--- src/rtl/pe_stream_tx_pkg.sv ---
// Shared definitions for the PE stream transmitter: FSM encoding and default widths.
package pe_stream_tx_pkg;

    typedef enum logic [1:0] {
        ST_IDLE     = 2'd0,
        ST_ANNOUNCE = 2'd1,
        ST_STREAM   = 2'd2,
        ST_FINISH   = 2'd3
    } state_t;

    localparam int DEF_DATA_WIDTH = 16;
    localparam int DEF_ADDR_WIDTH = 8;
    localparam int DEF_PARA_WIDTH = 8;
    localparam int STALL_CNT_W    = 16;

endpackage

--- src/rtl/pe_stream_tx_skid.sv ---
// Two-entry in-order skid buffer with flow-through: an incoming word is visible
// at the head in the same cycle when the buffer holds nothing older.
module pe_stream_tx_skid
    import pe_stream_tx_pkg::*;
#(
    parameter int DATA_WIDTH = DEF_DATA_WIDTH
) (
    input  logic                  clk,
    input  logic                  rst,
    input  logic                  push,
    input  logic [DATA_WIDTH-1:0] push_data,
    input  logic                  pop,
    output logic                  valid,
    output logic [DATA_WIDTH-1:0] head,
    output logic [1:0]            count
);

    logic [DATA_WIDTH-1:0] mem_q [2];
    logic                  wr_ptr_q;
    logic                  rd_ptr_q;
    logic [1:0]            count_q;
    logic                  stored;
    logic                  wr_store;
    logic                  rd_store;

    assign stored = (count_q != 2'd0);
    assign valid  = stored || push;
    assign head   = stored ? mem_q[rd_ptr_q] : push_data;

    // A word popped straight off the input never touches storage.
    assign wr_store = push && !(pop && !stored);
    assign rd_store = pop && stored;

    always_ff @(posedge clk) begin
        if (rst) begin
            wr_ptr_q <= 1'b0;
            rd_ptr_q <= 1'b0;
            count_q  <= 2'd0;
        end else begin
            if (wr_store) wr_ptr_q <= ~wr_ptr_q;
            if (rd_store) rd_ptr_q <= ~rd_ptr_q;
            count_q <= count_q + {1'b0, wr_store} - {1'b0, rd_store};
        end
    end

    always_ff @(posedge clk) begin
        if (wr_store) mem_q[wr_ptr_q] <= push_data;
    end

    assign count = count_q;

endmodule

--- src/rtl/pe_stream_tx.sv ---
// Streams len words from a source buffer to a PE input FIFO under backpressure.
// Optional stall counter enabled by defining PE_STREAM_TX_STALL_CNT_EN.
module pe_stream_tx
    import pe_stream_tx_pkg::*;
#(
    parameter int DATA_WIDTH = DEF_DATA_WIDTH,
    parameter int ADDR_WIDTH = DEF_ADDR_WIDTH,
    parameter int PARA_WIDTH = DEF_PARA_WIDTH
) (
    input  logic                   clk,
    input  logic                   rst_n,
    input  logic                   start,
    input  logic [ADDR_WIDTH-1:0]  base_addr,
    input  logic [PARA_WIDTH-1:0]  len,
    output logic                   mem_rd_en,
    output logic [ADDR_WIDTH-1:0]  mem_rd_addr,
    input  logic [DATA_WIDTH-1:0]  mem_rd_data,
    input  logic                   pe_fifo_full,
    output logic                   start_load,
    output logic [DATA_WIDTH-1:0]  data_out,
    output logic                   data_en,
    output logic                   busy,
    output logic                   done,
    output logic [STALL_CNT_W-1:0] stall_cnt
);

    localparam logic [PARA_WIDTH-1:0] ONE_P = 1;
    localparam logic [ADDR_WIDTH-1:0] ONE_A = 1;

    state_t                state_q, state_d;
    logic [PARA_WIDTH-1:0] len_q;
    logic [PARA_WIDTH-1:0] issued_q;
    logic [PARA_WIDTH-1:0] sent_q;
    logic [ADDR_WIDTH-1:0] rd_addr_q;
    logic                  rd_vld_p1;
    logic                  buf_valid;
    logic [DATA_WIDTH-1:0] buf_head;
    logic [1:0]            buf_count;
    logic                  accept;
    logic                  issue;
    logic                  last_word;

    assign accept = (state_q == ST_IDLE) && start;

    // Outstanding = stored words plus the read whose data lands next cycle.
    assign issue = (state_q == ST_STREAM)
                && (({1'b0, buf_count} + {2'b00, rd_vld_p1}) < 3'd2)
                && (issued_q < len_q);

    assign data_en   = buf_valid && !pe_fifo_full;
    assign last_word = data_en && ((sent_q + ONE_P) == len_q);

    pe_stream_tx_skid #(
        .DATA_WIDTH (DATA_WIDTH)
    ) u_skid (
        .clk       (clk),
        .rst       (rst_n),
        .push      (rd_vld_p1),
        .push_data (mem_rd_data),
        .pop       (data_en),
        .valid     (buf_valid),
        .head      (buf_head),
        .count     (buf_count)
    );

    always_comb begin
        state_d = state_q;
        case (state_q)
            ST_IDLE: begin
                if (start) state_d = (len == '0) ? ST_FINISH : ST_ANNOUNCE;
            end
            ST_ANNOUNCE: state_d = ST_STREAM;
            ST_STREAM: begin
                if (last_word) state_d = ST_FINISH;
            end
            ST_FINISH: state_d = ST_IDLE;
            default:   state_d = ST_IDLE;
        endcase
    end

    // p0: read issue / p1: read data returns into the skid buffer
    always_ff @(posedge clk) begin
        if (rst_n) begin
            state_q   <= ST_IDLE;
            len_q     <= '0;
            issued_q  <= '0;
            sent_q    <= '0;
            rd_addr_q <= '0;
            rd_vld_p1 <= 1'b0;
        end else begin
            state_q   <= state_d;
            rd_vld_p1 <= issue;
            if (accept) begin
                len_q     <= len;
                rd_addr_q <= base_addr;
                issued_q  <= '0;
                sent_q    <= '0;
            end else begin
                if (issue) begin
                    issued_q  <= issued_q + ONE_P;
                    rd_addr_q <= rd_addr_q + ONE_A;
                end
                if (data_en) sent_q <= sent_q + ONE_P;
            end
        end
    end

    assign mem_rd_en   = issue;
    assign mem_rd_addr = rd_addr_q;
    assign start_load  = (state_q == ST_ANNOUNCE);
    assign busy        = (state_q != ST_IDLE);
    assign done        = (state_q == ST_FINISH);
    assign data_out    = buf_valid ? buf_head : '0;

`ifdef PE_STREAM_TX_STALL_CNT_EN
    logic [STALL_CNT_W-1:0] stall_q;

    always_ff @(posedge clk) begin
        if (rst_n) begin
            stall_q <= '0;
        end else if (accept) begin
            stall_q <= '0;
        end else if (buf_valid && pe_fifo_full && (stall_q != {STALL_CNT_W{1'b1}})) begin
            stall_q <= stall_q + 16'd1;
        end
    end

    assign stall_cnt = stall_q;
`else
    assign stall_cnt = '0;
`endif

endmodule

--- config.mk ---
export PLATFORM = asap7
export DESIGN_NAME = pe_stream_tx
export DESIGN_NICKNAME = d
export VERILOG_FILES = /design/src/rtl/pe_stream_tx_pkg.sv /design/src/rtl/pe_stream_tx_skid.sv /design/src/rtl/pe_stream_tx.sv
export SDC_FILE = /design/constraint.sdc
export NUM_CORES = 1
export LEC_CHECK = 0
export ABC_AREA = 1
export ABC_CLOCK_PERIOD_IN_PS = 1040
export BUFFER_PORTS_ARGS = -buffer_cell BUFx3_ASAP7_75t_R
export CORE_UTILIZATION = 60
export CORNER = WC
export CTS_CLUSTER_DIAMETER = 40
export DETAILED_ROUTE_END_ITERATION = 10
export MAX_ROUTING_LAYER = M5
export PLACE_DENSITY = 0.95
export SYNTH_ARGS = -nofsm -noshare
export SYNTH_HDL_FRONTEND = slang
export SYNTH_SLANG_ARGS = --single-unit
export TNS_END_PERCENT = 30
--- constraint.sdc ---
# times in ps, capacitances in fF
create_clock -name clk -period 1040 [get_ports clk]
set_input_delay 156 -clock clk [delete_from_list [all_inputs] [get_ports clk]]
set_output_delay 156 -clock clk [all_outputs]
set_load 3 [all_outputs]
== Word level (Yosys, flattened, before mapping) ==
Memory sizes are Yosys's and may differ from the RTL's. A register that Yosys moved wholly into a read port is not among the register bits.
Index checks and enable logic that the tools add are counted.
Word-level totals
  logic and storage cells: 57
  output and inout bits: 45
  bits of input ports: 36
  memories: 1
  register bits: 39
  RAM bits: 32
Cells by class
  reduce and logical (&&, ||, !) cells: 19
  add/sub/neg operators: 6
  $lt $le $gt $ge: 2
  equality and inequality tests: 6
  bitwise operators: 2
  muxes and demuxes: 12
Memories
  u_skid.mem_q: words 2, width 16, read ports 1, clocked after memory_dff 1, write ports 1, RTL line pe_stream_tx_skid.sv:18  | logic [DATA_WIDTH-1:0] mem_q [2];
Operators by type and width (count)
  $mux 16: 2
  $add 8x1->8 const B: 3
  $mux 8: 2
  $eq 8x8->1: 1
  $logic_and 1x1->1: 8
  $logic_not 8->1: 1
  $lt 8x8->1: 1
  $pmux 2 s4: 1
  $mux 2: 3
  $reduce_bool 2->1: 3
  $eq 2x2->1 const B: 2
  $mux 1: 4
  $ne 2x2->1 const B: 2
  $add 2x1->3: 1
  $logic_not 1->1: 3
  $lt 3x2->1 const B: 1
  $add 2x1->2: 1
  $eq 2x1->1 const B: 1
  $logic_not 2->1: 1
  $not 1->1: 2
  $reduce_and 2->1: 1
  $reduce_or 2->1: 1
  $sub 2x1->2: 1
  $logic_or 1x1->1: 1

== Longest topological paths before layout ==
Gate-level depths: netlist of the first run.
  word-level depth: 8
  mapped depth: 9
  gate-level depth less buffers: 9

== Modules after synthesis ==
A second synthesis of the first run with hierarchy kept.
Second synthesis, totals
  cell total of the unflattened synthesis: 548
  area, all modules: 67.185 sq um
By module, submodules not included
  pe_stream_tx: area each 37.966 sq um, seq. area each 10.206 sq um, cells an instance 323, instances 1
  pe_stream_tx_skid: area each 29.218 sq um, seq. area each 10.789 sq um, cells an instance 225, instances 1

== Least setup slack after synthesis of the first run ==
Ideal clock, no wire load.
  path kind: reg-to-output
  start point: reg u_skid.count_q[1] (netlist: u_skid.count[1])
  end point: out data_out[10]
  setup slack: 557.5 ps
  data required time: 884.0 ps
  cell stages (with the launch flop): 6
  arrival: 326.5 ps
  buffers on the path: 1
  path through: DFFHQNx1 -> AND2x2 -> INVx1 -> BUFx2 -> OA211x2 -> AO21x1
Between the ends
  longest elaborated chain between the ends: 3
  elaborated cells between the ends (all ways): 4
  classes of those cells: mux: 2; reduce/logical: 2
RTL lines
  start, declared: RTL line pe_stream_tx_skid.sv:21  | logic [1:0] count_q;
  start signal, assigned: RTL line pe_stream_tx_skid.sv:42  | count_q <= count_q + {1'b0, wr_store} - {1'b0, rd_store};
  $reduce_bool 2->1 *: RTL line pe_stream_tx_skid.sv:26  | assign stored = (count_q != 2'd0);
  $mux 16 or $logic_or 1x1->1 (tied branches): RTL line pe_stream_tx_skid.sv:28, pe_stream_tx_skid.sv:27
  $mux 16 *: RTL line pe_stream_tx.sv:113  | assign data_out = buf_valid ? buf_head : '0;
  end, declared: RTL line pe_stream_tx.sv:20  | output logic [DATA_WIDTH-1:0] data_out,
Every way passes the cells marked *; elsewhere a longest branch is shown, timed or not.

== Worst setup path in the final report of the first run ==
  start point: reg u_skid.count_q[0] (netlist: u_skid.count[0])
  end point: out data_out[12]
Same word-level chain as after synthesis.

==> run metrics, run 1 <==
die height=12.3 µm; achievable clock frequency=1520 MHz; Avg Cell Area, Syn=0.122 µm²; Final Max Tran Viols=0; reg-to-reg slack, setup=511 ps; non-filler cells, final=651; initial core utilization=62.0%; vias in the first global route=4198; gpl congestion=0.592; path type of the worst setup path=reg2out; worst path cell trace=AND2x2 -> INVx1 -> OA211x2 -> AO21x1 -> BUFx3; Reg-to-Reg Start=u_skid.count[0]$_SDFF_PP0_; Antenna Violating Nets Remaining=0; r2r endpoint=u_skid.mem_q[0][6]$_DFFE_PP_; die area=151 µm²; Core Box Area=102 µm²; Critical Path RT=884 ps; status=finished clean; Leak=892 nW; vias per cell=6.53; CTS hold repair buffers=0; Worst VDD drop=0.00134 V; cell row count=37; DRT iter0 DRCs=74; Clock Latency Late Sink=100 ps; CTS root buffer=BUFx2; largest net degree at the start of global routing=34; Post-CTS Resized=0; CTS tree=done; worst-path fanout max=17; commonest non-fill, non-tap cell in the layout=NAND2x1; Vias=4254; RSZ-0062 raised after global routing=no; synthesis-to-finish area growth=10.9%; WHS Path Cells=2; per-cell routed wire length=1.71 µm; postcts setup bufs=0; IO Pins=81; number of diodes=0; grt total ovfl=0; final wirelength=1.11 mm; detailed placement HPWL=874 µm; delay of the slowest critical-path stage=125 ps; hold endpoint=mem_rd_addr[4]$_SDFFE_PP0P_; H-tree Lvls=3; Final period util=63.2%; Yosys Warn Count=1; CTS sink count=72; I/O Buffers=64; endpoints failing setup=0; Tmin final=658 ps; Slew @ Worst Pin=264 ps; Worst-path clk slew=61 ps; count of final hold-check violations=0; first-pass GRT wire length=1.87 mm; M2 WL=420 µm; startpoint type of the worst setup path=register; total track usage=12.2%; WL M4=98 µm; WHS=74.5 ps; total power=190 µW; placed cells=635; TNS Setup=0 ps; Pwr per Cell Area=2700 nW/µm²; CP top delay family=compound AO/OA/AOI/OAI gates; Syn Inst Count=520; slowest cell on the critical path=DFFHQNx1; CTS Buf Count=9; Worst slew margin=17.6%; CTS max path bufs=2; share of cells above drive strength 1=32.2%; clock skew=9.73 ps; post-synthesis sequential area ratio=33.0%; Pre-Repair DR Iteration Count=4; Post-route DRC=0; CP bufs+invs=2; area of the mapped netlist=63.5 µm²; WL M3=559 µm; Final nets=608; Worst Min Path Start=rst_n; Worst EP arrival=502 ps; Max Cap Viol=0; CP Capture Type=output pin; Die Wd=12.3 µm; Netlist cell types=33; Worst Reg-to-Reg Cells=6; commonest non-fill, non-tap cells in the layout=73 x NAND2x1, 71 x DFFHQNx1, 64 x BUFx3; Yosys reg bits=72; Worst Hold Class=in2reg
worst max-delay path by stage:
stage | startpoint | endpoint | cells past startpoint | slack [ps]
detailed placement | pe_fifo_full | u_skid.mem_q[0][8]$_DFFE_PP_ | 7 | 451
finish | u_skid.count[0]$_SDFF_PP0_ | data_out[12] | 5 | 382
CTS | u_skid.count[0]$_SDFF_PP0_ | data_out[12] | 5 | 382
floorplan | u_skid.count[1]$_SDFF_PP0_ | data_out[10] | 5 | 558
global placement | pe_fifo_full | u_skid.mem_q[0][8]$_DFFE_PP_ | 7 | 462
global route | u_skid.count[0]$_SDFF_PP0_ | data_out[12] | 5 | 360
state kept, by name, summed over array words and instances (netlist names), named ones only:
register and cells:
state_q 2, rd_vld_p1 1, u_skid.wr_ptr_q 1, u_skid.mem_q 32, issued_q 8, u_skid.rd_ptr_q 1
u_skid.count 2, mem_rd_addr 8, len_q 8, sent_q 8
per-stage QoR:
| stage | utilization [%] | area (µm²) | worst slack, ps |
|---|---|---|---|
| global placement | 67.1 | 68.8 | 462 |
| floorplan | - | 64.2 | 558 |
| CTS | 68.8 | 70.5 | 382 |
| detailed placement | 67.1 | 68.8 | 451 |
| global route | 68.8 | 70.5 | 360 |
| finish | 68.8 | 70.5 | 382 |
cell usage after synthesis (all sizes together):
master / count / share of area (%)
AOI21: 44 / 8.1
OR2: 2 / 0.28
OR3: 4 / 0.55
NOR2: 49 / 7.2
INV: 62 / 4.5
XNOR2: 2 / 0.50
AND3: 17 / 2.7
XOR2: 13 / 3.4
TIELO: 1 / 0.069
OR4: 3 / 0.48
NAND2: 75 / 11
BUF: 40 / 5.3
OA211: 18 / 3.3
MAJ: 1 / 0.21
OA21: 40 / 6.4
AO21: 31 / 4.3
NOR3: 3 / 0.76
AND4: 1 / 0.16
OAI22: 3 / 0.69
DFFHQN: 72 / 33
AND2: 9 / 1.2
AOI22: 3 / 0.69
OAI21: 19 / 3.5
NAND3: 8 / 2.2
cell type report:
cell class	instances	area, µm²
clock inverters	4	0.394
inverters	62	2.87
tie cells	16	0.700
well taps	74	2.16
flip-flops and latches	72	21.0
multi-input cells	345	36.3
fillers	496	32.0
repair buffers	66	5.74
clock buffers	12	1.33
worst reg2reg max path: cells and delay by family, from the launching register on:
family	cells	stage delay, ps
buffers and inverters	2	133
AOI/OAI and AO/OA	2	94
and+or+nand+nor	2	156
DFF	1	124
where the power goes:
group | switching [mW] | internal (mW)
Sequential | 0.00955 | 0.0817
Clock | 0.0247 | 0.0191
Combinational | 0.0256 | 0.0288
Total | 0.0598 | 0.130
logic make-up (layout without fill, tap and decap cells):
kind of cell / count (synthesis) / count (layout) / synth area share (%)
flip-flops: 72 / 72 / 33.0
AO/OA/AOI/OAI: 158 / 158 / 26.9
adder cells (fa/ha/maj): 1 / 1 / 0.207
XOR/XNOR: 15 / 15 / 3.85
AND/OR/NAND/NOR: 171 / 171 / 26.1
buffers and inverters: 102 / 144 / 9.78
other: 1 / 16 / 0.0688
metal layers:
| metal | GRT usage [%] | up-vias | share of wire [%] |
|---|---|---|---|
| M2 | 20.3 | 2256 | 38 |
| M1 | - | 1765 | - |
| M3 | 19.2 | 188 | 50 |
| M7 | - | - | 0 |
| M5 | 2.61 | 0 | 3.1 |
| M6 | - | 0 | 0 |
| M4 | 3.59 | 45 | 8.8 |
Note: power is estimated with default switching activity, not from simulation.
==> run 2, diff against run 1 <==
ABC_CLOCK_PERIOD_IN_PS = 657   (was 1040)
CORE_UTILIZATION = 58   (was 60)
PLACE_DENSITY = 0.94   (was 0.95)
clock period = 657 ps   (was 1040 ps; I/O delays follow)
==> run metrics, run 2 (synthesis results as in run 1) <==
status=finished clean; M3 Use GR=19.4%; Final nets=609; IO Pins=81; gpl congestion=0.610; delay of the slowest critical-path stage=123 ps; CTS sink count=72; cell row count=38; Clock Latency Late Sink=101 ps; CP bufs+invs=2; commonest non-fill, non-tap cell in the layout=NAND2x1; CTS max path bufs=2; vias in the first global route=4259; RSZ-0062 raised after global routing=no; final wirelength=1.10 mm; Pre-Repair DR Iteration Count=3; Pwr per Cell Area=4410 nW/µm²; Leak=904 nW; grt total ovfl=0; Vias=4269; Worst EP arrival=498 ps; Core Box Area=107 µm²; Tmin final=597 ps; per-cell routed wire length=1.68 µm; vias per cell=6.53; H-tree Lvls=3; layout filler cell count=521; detailed placement HPWL=866 µm; path type of the worst setup path=reg2out; Post-route DRC=0; TNS Setup=0 ps; GR Layer Usage M4=3.59%; worst-path fanout max=17; CTS Buf Count=9; first-pass GRT wire length=1.84 mm; Worst slew margin=19.1%; PnR worst setup slack=60.3 ps; share of cells above drive strength 1=32.4%; max FFs per register=32; achievable clock frequency=1680 MHz; Largest Register=u_skid.mem_q; synthesis-to-finish area growth=11.8%; M2 usage=18.1%; placed cells=638; slowest cell on the critical path=DFFHQNx1; CP Capture Type=output pin; grt peak-use layer=M3; startpoint type of the worst setup path=register; clock skew=11.4 ps; number of diodes=0; commonest non-fill, non-tap cells in the layout=73 x NAND2x1, 71 x DFFHQNx1, 65 x BUFx3; die height=12.5 µm; Die Wd=12.5 µm; count of final hold-check violations=0; CP top delay family=compound AO/OA/AOI/OAI gates; CTS tree=done; worst path cell trace=AND2x2 -> INVx1 -> OA211x2 -> AO21x1 -> BUFx3; Critical Path RT=558 ps; Slew @ Worst Pin=259 ps; Antenna Violating Nets Remaining=0; initial core utilization=59.4%; total track usage=11.8%; WHS=17.9 ps; non-filler cells, final=654; Final Max Tran Viols=0; I/O Buffers=64; Post-CTS Resized=0; postcts setup bufs=0; Final period util=90.8%; Worst-path clk slew=64 ps; die area=155 µm²; DRT iter0 DRCs=52; CTS root buffer=BUFx2; Worst Hold Class=in2reg; pre-CTS setup slack=175 ps; CTS hold repair buffers=0; Max Cap Viol=0; largest net degree at the start of global routing=34; Worst VDD drop=0.00243 V; endpoints failing setup=0
==> run 2: stage by stage <==
stage / util (%) / total power, mW / area, µm²
2_1_floorplan: - / 0.221 / 64.2
3_3_place_gp: 64.5 / 0.233 / 68.9
3_5_place_dp: 64.5 / 0.235 / 68.9
4_1_cts: 66.4 / 0.314 / 71.0
5_1_grt: 66.4 / 0.322 / 71.0
6_report: 66.4 / 0.313 / 71.0
==> run 2: area by class of cell <==
cell class	instances	area (µm²)	share of cell area [%]
multi-input combinational	345	36.3	51.1
inverter	62	2.87	4.04
sequential	72	21.0	29.6
timing repair buffer	67	5.83	8.21
tie	16	0.700	0.985
clock buffer	13	1.81	2.55
tap	76	2.22	3.12
clock inverter	3	0.306	0.431
==> run 2: worst paths after layout <==
path                                              startpoint                           end  slack, ps  cells past startpoint
worst max-delay path              u_skid.count[0]$_SDFF_PP0_                   data_out[9]         60                      5
worst min-delay path                                   rst_n   mem_rd_addr[4]$_SDFFE_PP0P_         18                      2
worst max register to register       state_q[1]$_SDFFE_PP0P_   mem_rd_addr[1]$_SDFFE_PP0P_        166                      5
worst min register to register  u_skid.mem_q[1][7]$_DFFE_PP_  u_skid.mem_q[1][7]$_DFFE_PP_         77                      1
==> run 2: where the power goes <==
part / internal, mW / switching (mW) / total (mW)
clock network: 0.0432 / 0.0390 / 0.0823
logic: 0.0458 / 0.0400 / 0.0864
registers: 0.129 / 0.0152 / 0.145
total: 0.218 / 0.0942 / 0.313
==> run 2: routing by layer <==
layer  vias to the layer above  wire length (µm)
M7                           -                 0
M6                           0                 0
M5                           0                40
M4                          37               104
M3                         206               560
M2                        2260               394
M1                        1766                 -
==> run 3, diff against run 2 <==
ABC_CLOCK_PERIOD_IN_PS = 725   (was 657)
CORE_UTILIZATION = 60   (was 58)
PLACE_DENSITY = 0.95   (was 0.94)
clock period = 725 ps   (was 657 ps; I/O delays follow)
==> run metrics, run 3 (synthesis results as in run 1) <==
DRT iter0 DRCs=44; Worst slew margin=18.2%; Die Wd=12.3 µm; reg-to-reg slack, setup=241 ps; TNS Setup=0 ps; max FFs per register=32; Final period util=82.7%; CTS root buffer=BUFx2; Tmin final=600 ps; Post-CTS Resized=0; CTS Buf Count=9; M2 usage=21.0%; WHS Path Cells=2; Leak=886 nW; largest net degree at the start of global routing=34; die area=151 µm²; Critical Path RT=616 ps; GR Layer Usage M4=3.11%; WHS=27.1 ps; path type of the worst setup path=reg2out; share of cells above drive strength 1=32.2%; Worst Min Path Start=rst_n; I/O Buffers=64; detailed placement HPWL=862 µm; RSZ-0062 raised after global routing=no; vias in the first global route=4248; synthesis-to-finish area growth=10.9%; first-pass GRT wire length=1.89 mm; final wirelength=1.13 mm; grt peak-use layer=M2; total track usage=12.3%; commonest non-fill, non-tap cells in the layout=73 x NAND2x1, 71 x DFFHQNx1, 64 x BUFx3; worst-path fanout max=17; IO Pins=81; CTS max path bufs=2; die height=12.3 µm; CTS hold repair buffers=0; postcts setup bufs=0; Slew @ Worst Pin=262 ps; Max Cap Viol=0; pre-CTS setup slack=237 ps; Worst Hold Class=in2reg; CP Capture Type=output pin; grt total ovfl=0; number of diodes=0; Worst VDD drop=0.00160 V; M3 Use GR=18.8%; Post-route DRC=0; Vias=4321; dpl cell area=68.8 µm²; H-tree Lvls=3; Pwr per Cell Area=3770 nW/µm²; Core Box Area=102 µm²; Antenna Violating Nets Remaining=0; startpoint type of the worst setup path=register; r2r endpoint=sent_q[1]$_SDFFE_PP0P_; hold endpoint=mem_rd_addr[0]$_SDFFE_PP0P_; Worst EP arrival=491 ps; Design Area, Final=70.5 µm²; Largest Register=u_skid.mem_q; CTS sink count=72; endpoints failing setup=0; cell row count=37; achievable clock frequency=1670 MHz; gpl congestion=0.605; Final Max Tran Viols=0; count of final hold-check violations=0; initial core utilization=62.0%; PnR worst setup slack=125 ps; commonest non-fill, non-tap cell in the layout=NAND2x1; Final nets=608; vias per cell=6.64; Worst Reg-to-Reg Cells=5; Worst-path clk slew=63 ps; Reg-to-Reg Start=state_q[1]$_SDFFE_PP0P_; CTS tree=done; per-cell routed wire length=1.73 µm; total power=265 µW; Clock Latency Late Sink=101 ps; status=finished clean; clock skew=10.9 ps; Pre-Repair DR Iteration Count=4
run 3: worst max path at each step:
stage,startpoint,to,slack [ps]
after floorplan,u_skid.count[1]$_SDFF_PP0_,data_out[11],290
after global placement,start,issued_q[2]$_SDFFE_PP0P_,246
after detailed placement,start,issued_q[2]$_SDFFE_PP0P_,237
after CTS,u_skid.count[0]$_SDFF_PP0_,data_out[11],121
after global routing,u_skid.count[0]$_SDFF_PP0_,data_out[11],103
final,u_skid.count[0]$_SDFF_PP0_,data_out[14],125
run 3: power breakdown:
part | internal (mW) | switching [mW] | leakage, nW | total (mW)
clock network | 0.0205 | 0.0351 | 22.8 | 0.0556
logic | 0.0413 | 0.0366 | 655 | 0.0786
registers | 0.117 | 0.0137 | 208 | 0.131
total | 0.179 | 0.0855 | 886 | 0.265
run 3: metal layers:
layer	share of wire, %	routed length, µm	vias to the layer above
M2	38	428	2278
M4	9.4	106	51
M3	48	546	226
M7	0	0	-
M1	-	-	1766
M6	0	0	0
M5	4.0	45	0
run 3: cell type report:
type,instances,area [µm²]
clock inverters,4,0.627
clock buffers,12,1.05
multi-input cells,345,36.3
well taps,74,2.16
fillers,504,32.0
inverters,62,2.87
tie cells,16,0.700
flip-flops and latches,72,21.0
repair buffers,66,5.74
run 3: critical path, cell delays in order (launching register included):
cell	delay [ps]
DFFHQNx1	123
AND2x2	52
INVx1	60
OA211x2	85
AO21x1	37
BUFx3	34
run 3: through the flow:
| step | utilization [%] | instances |
|---|---|---|
| 3_5_place_dp | 67.1 | 635 |
| 6_report | 68.7 | 651 |
| 4_1_cts | 68.7 | 651 |
| 5_1_grt | 68.7 | 651 |
| 2_1_floorplan | - | 535 |
| 3_3_place_gp | 67.1 | 635 |
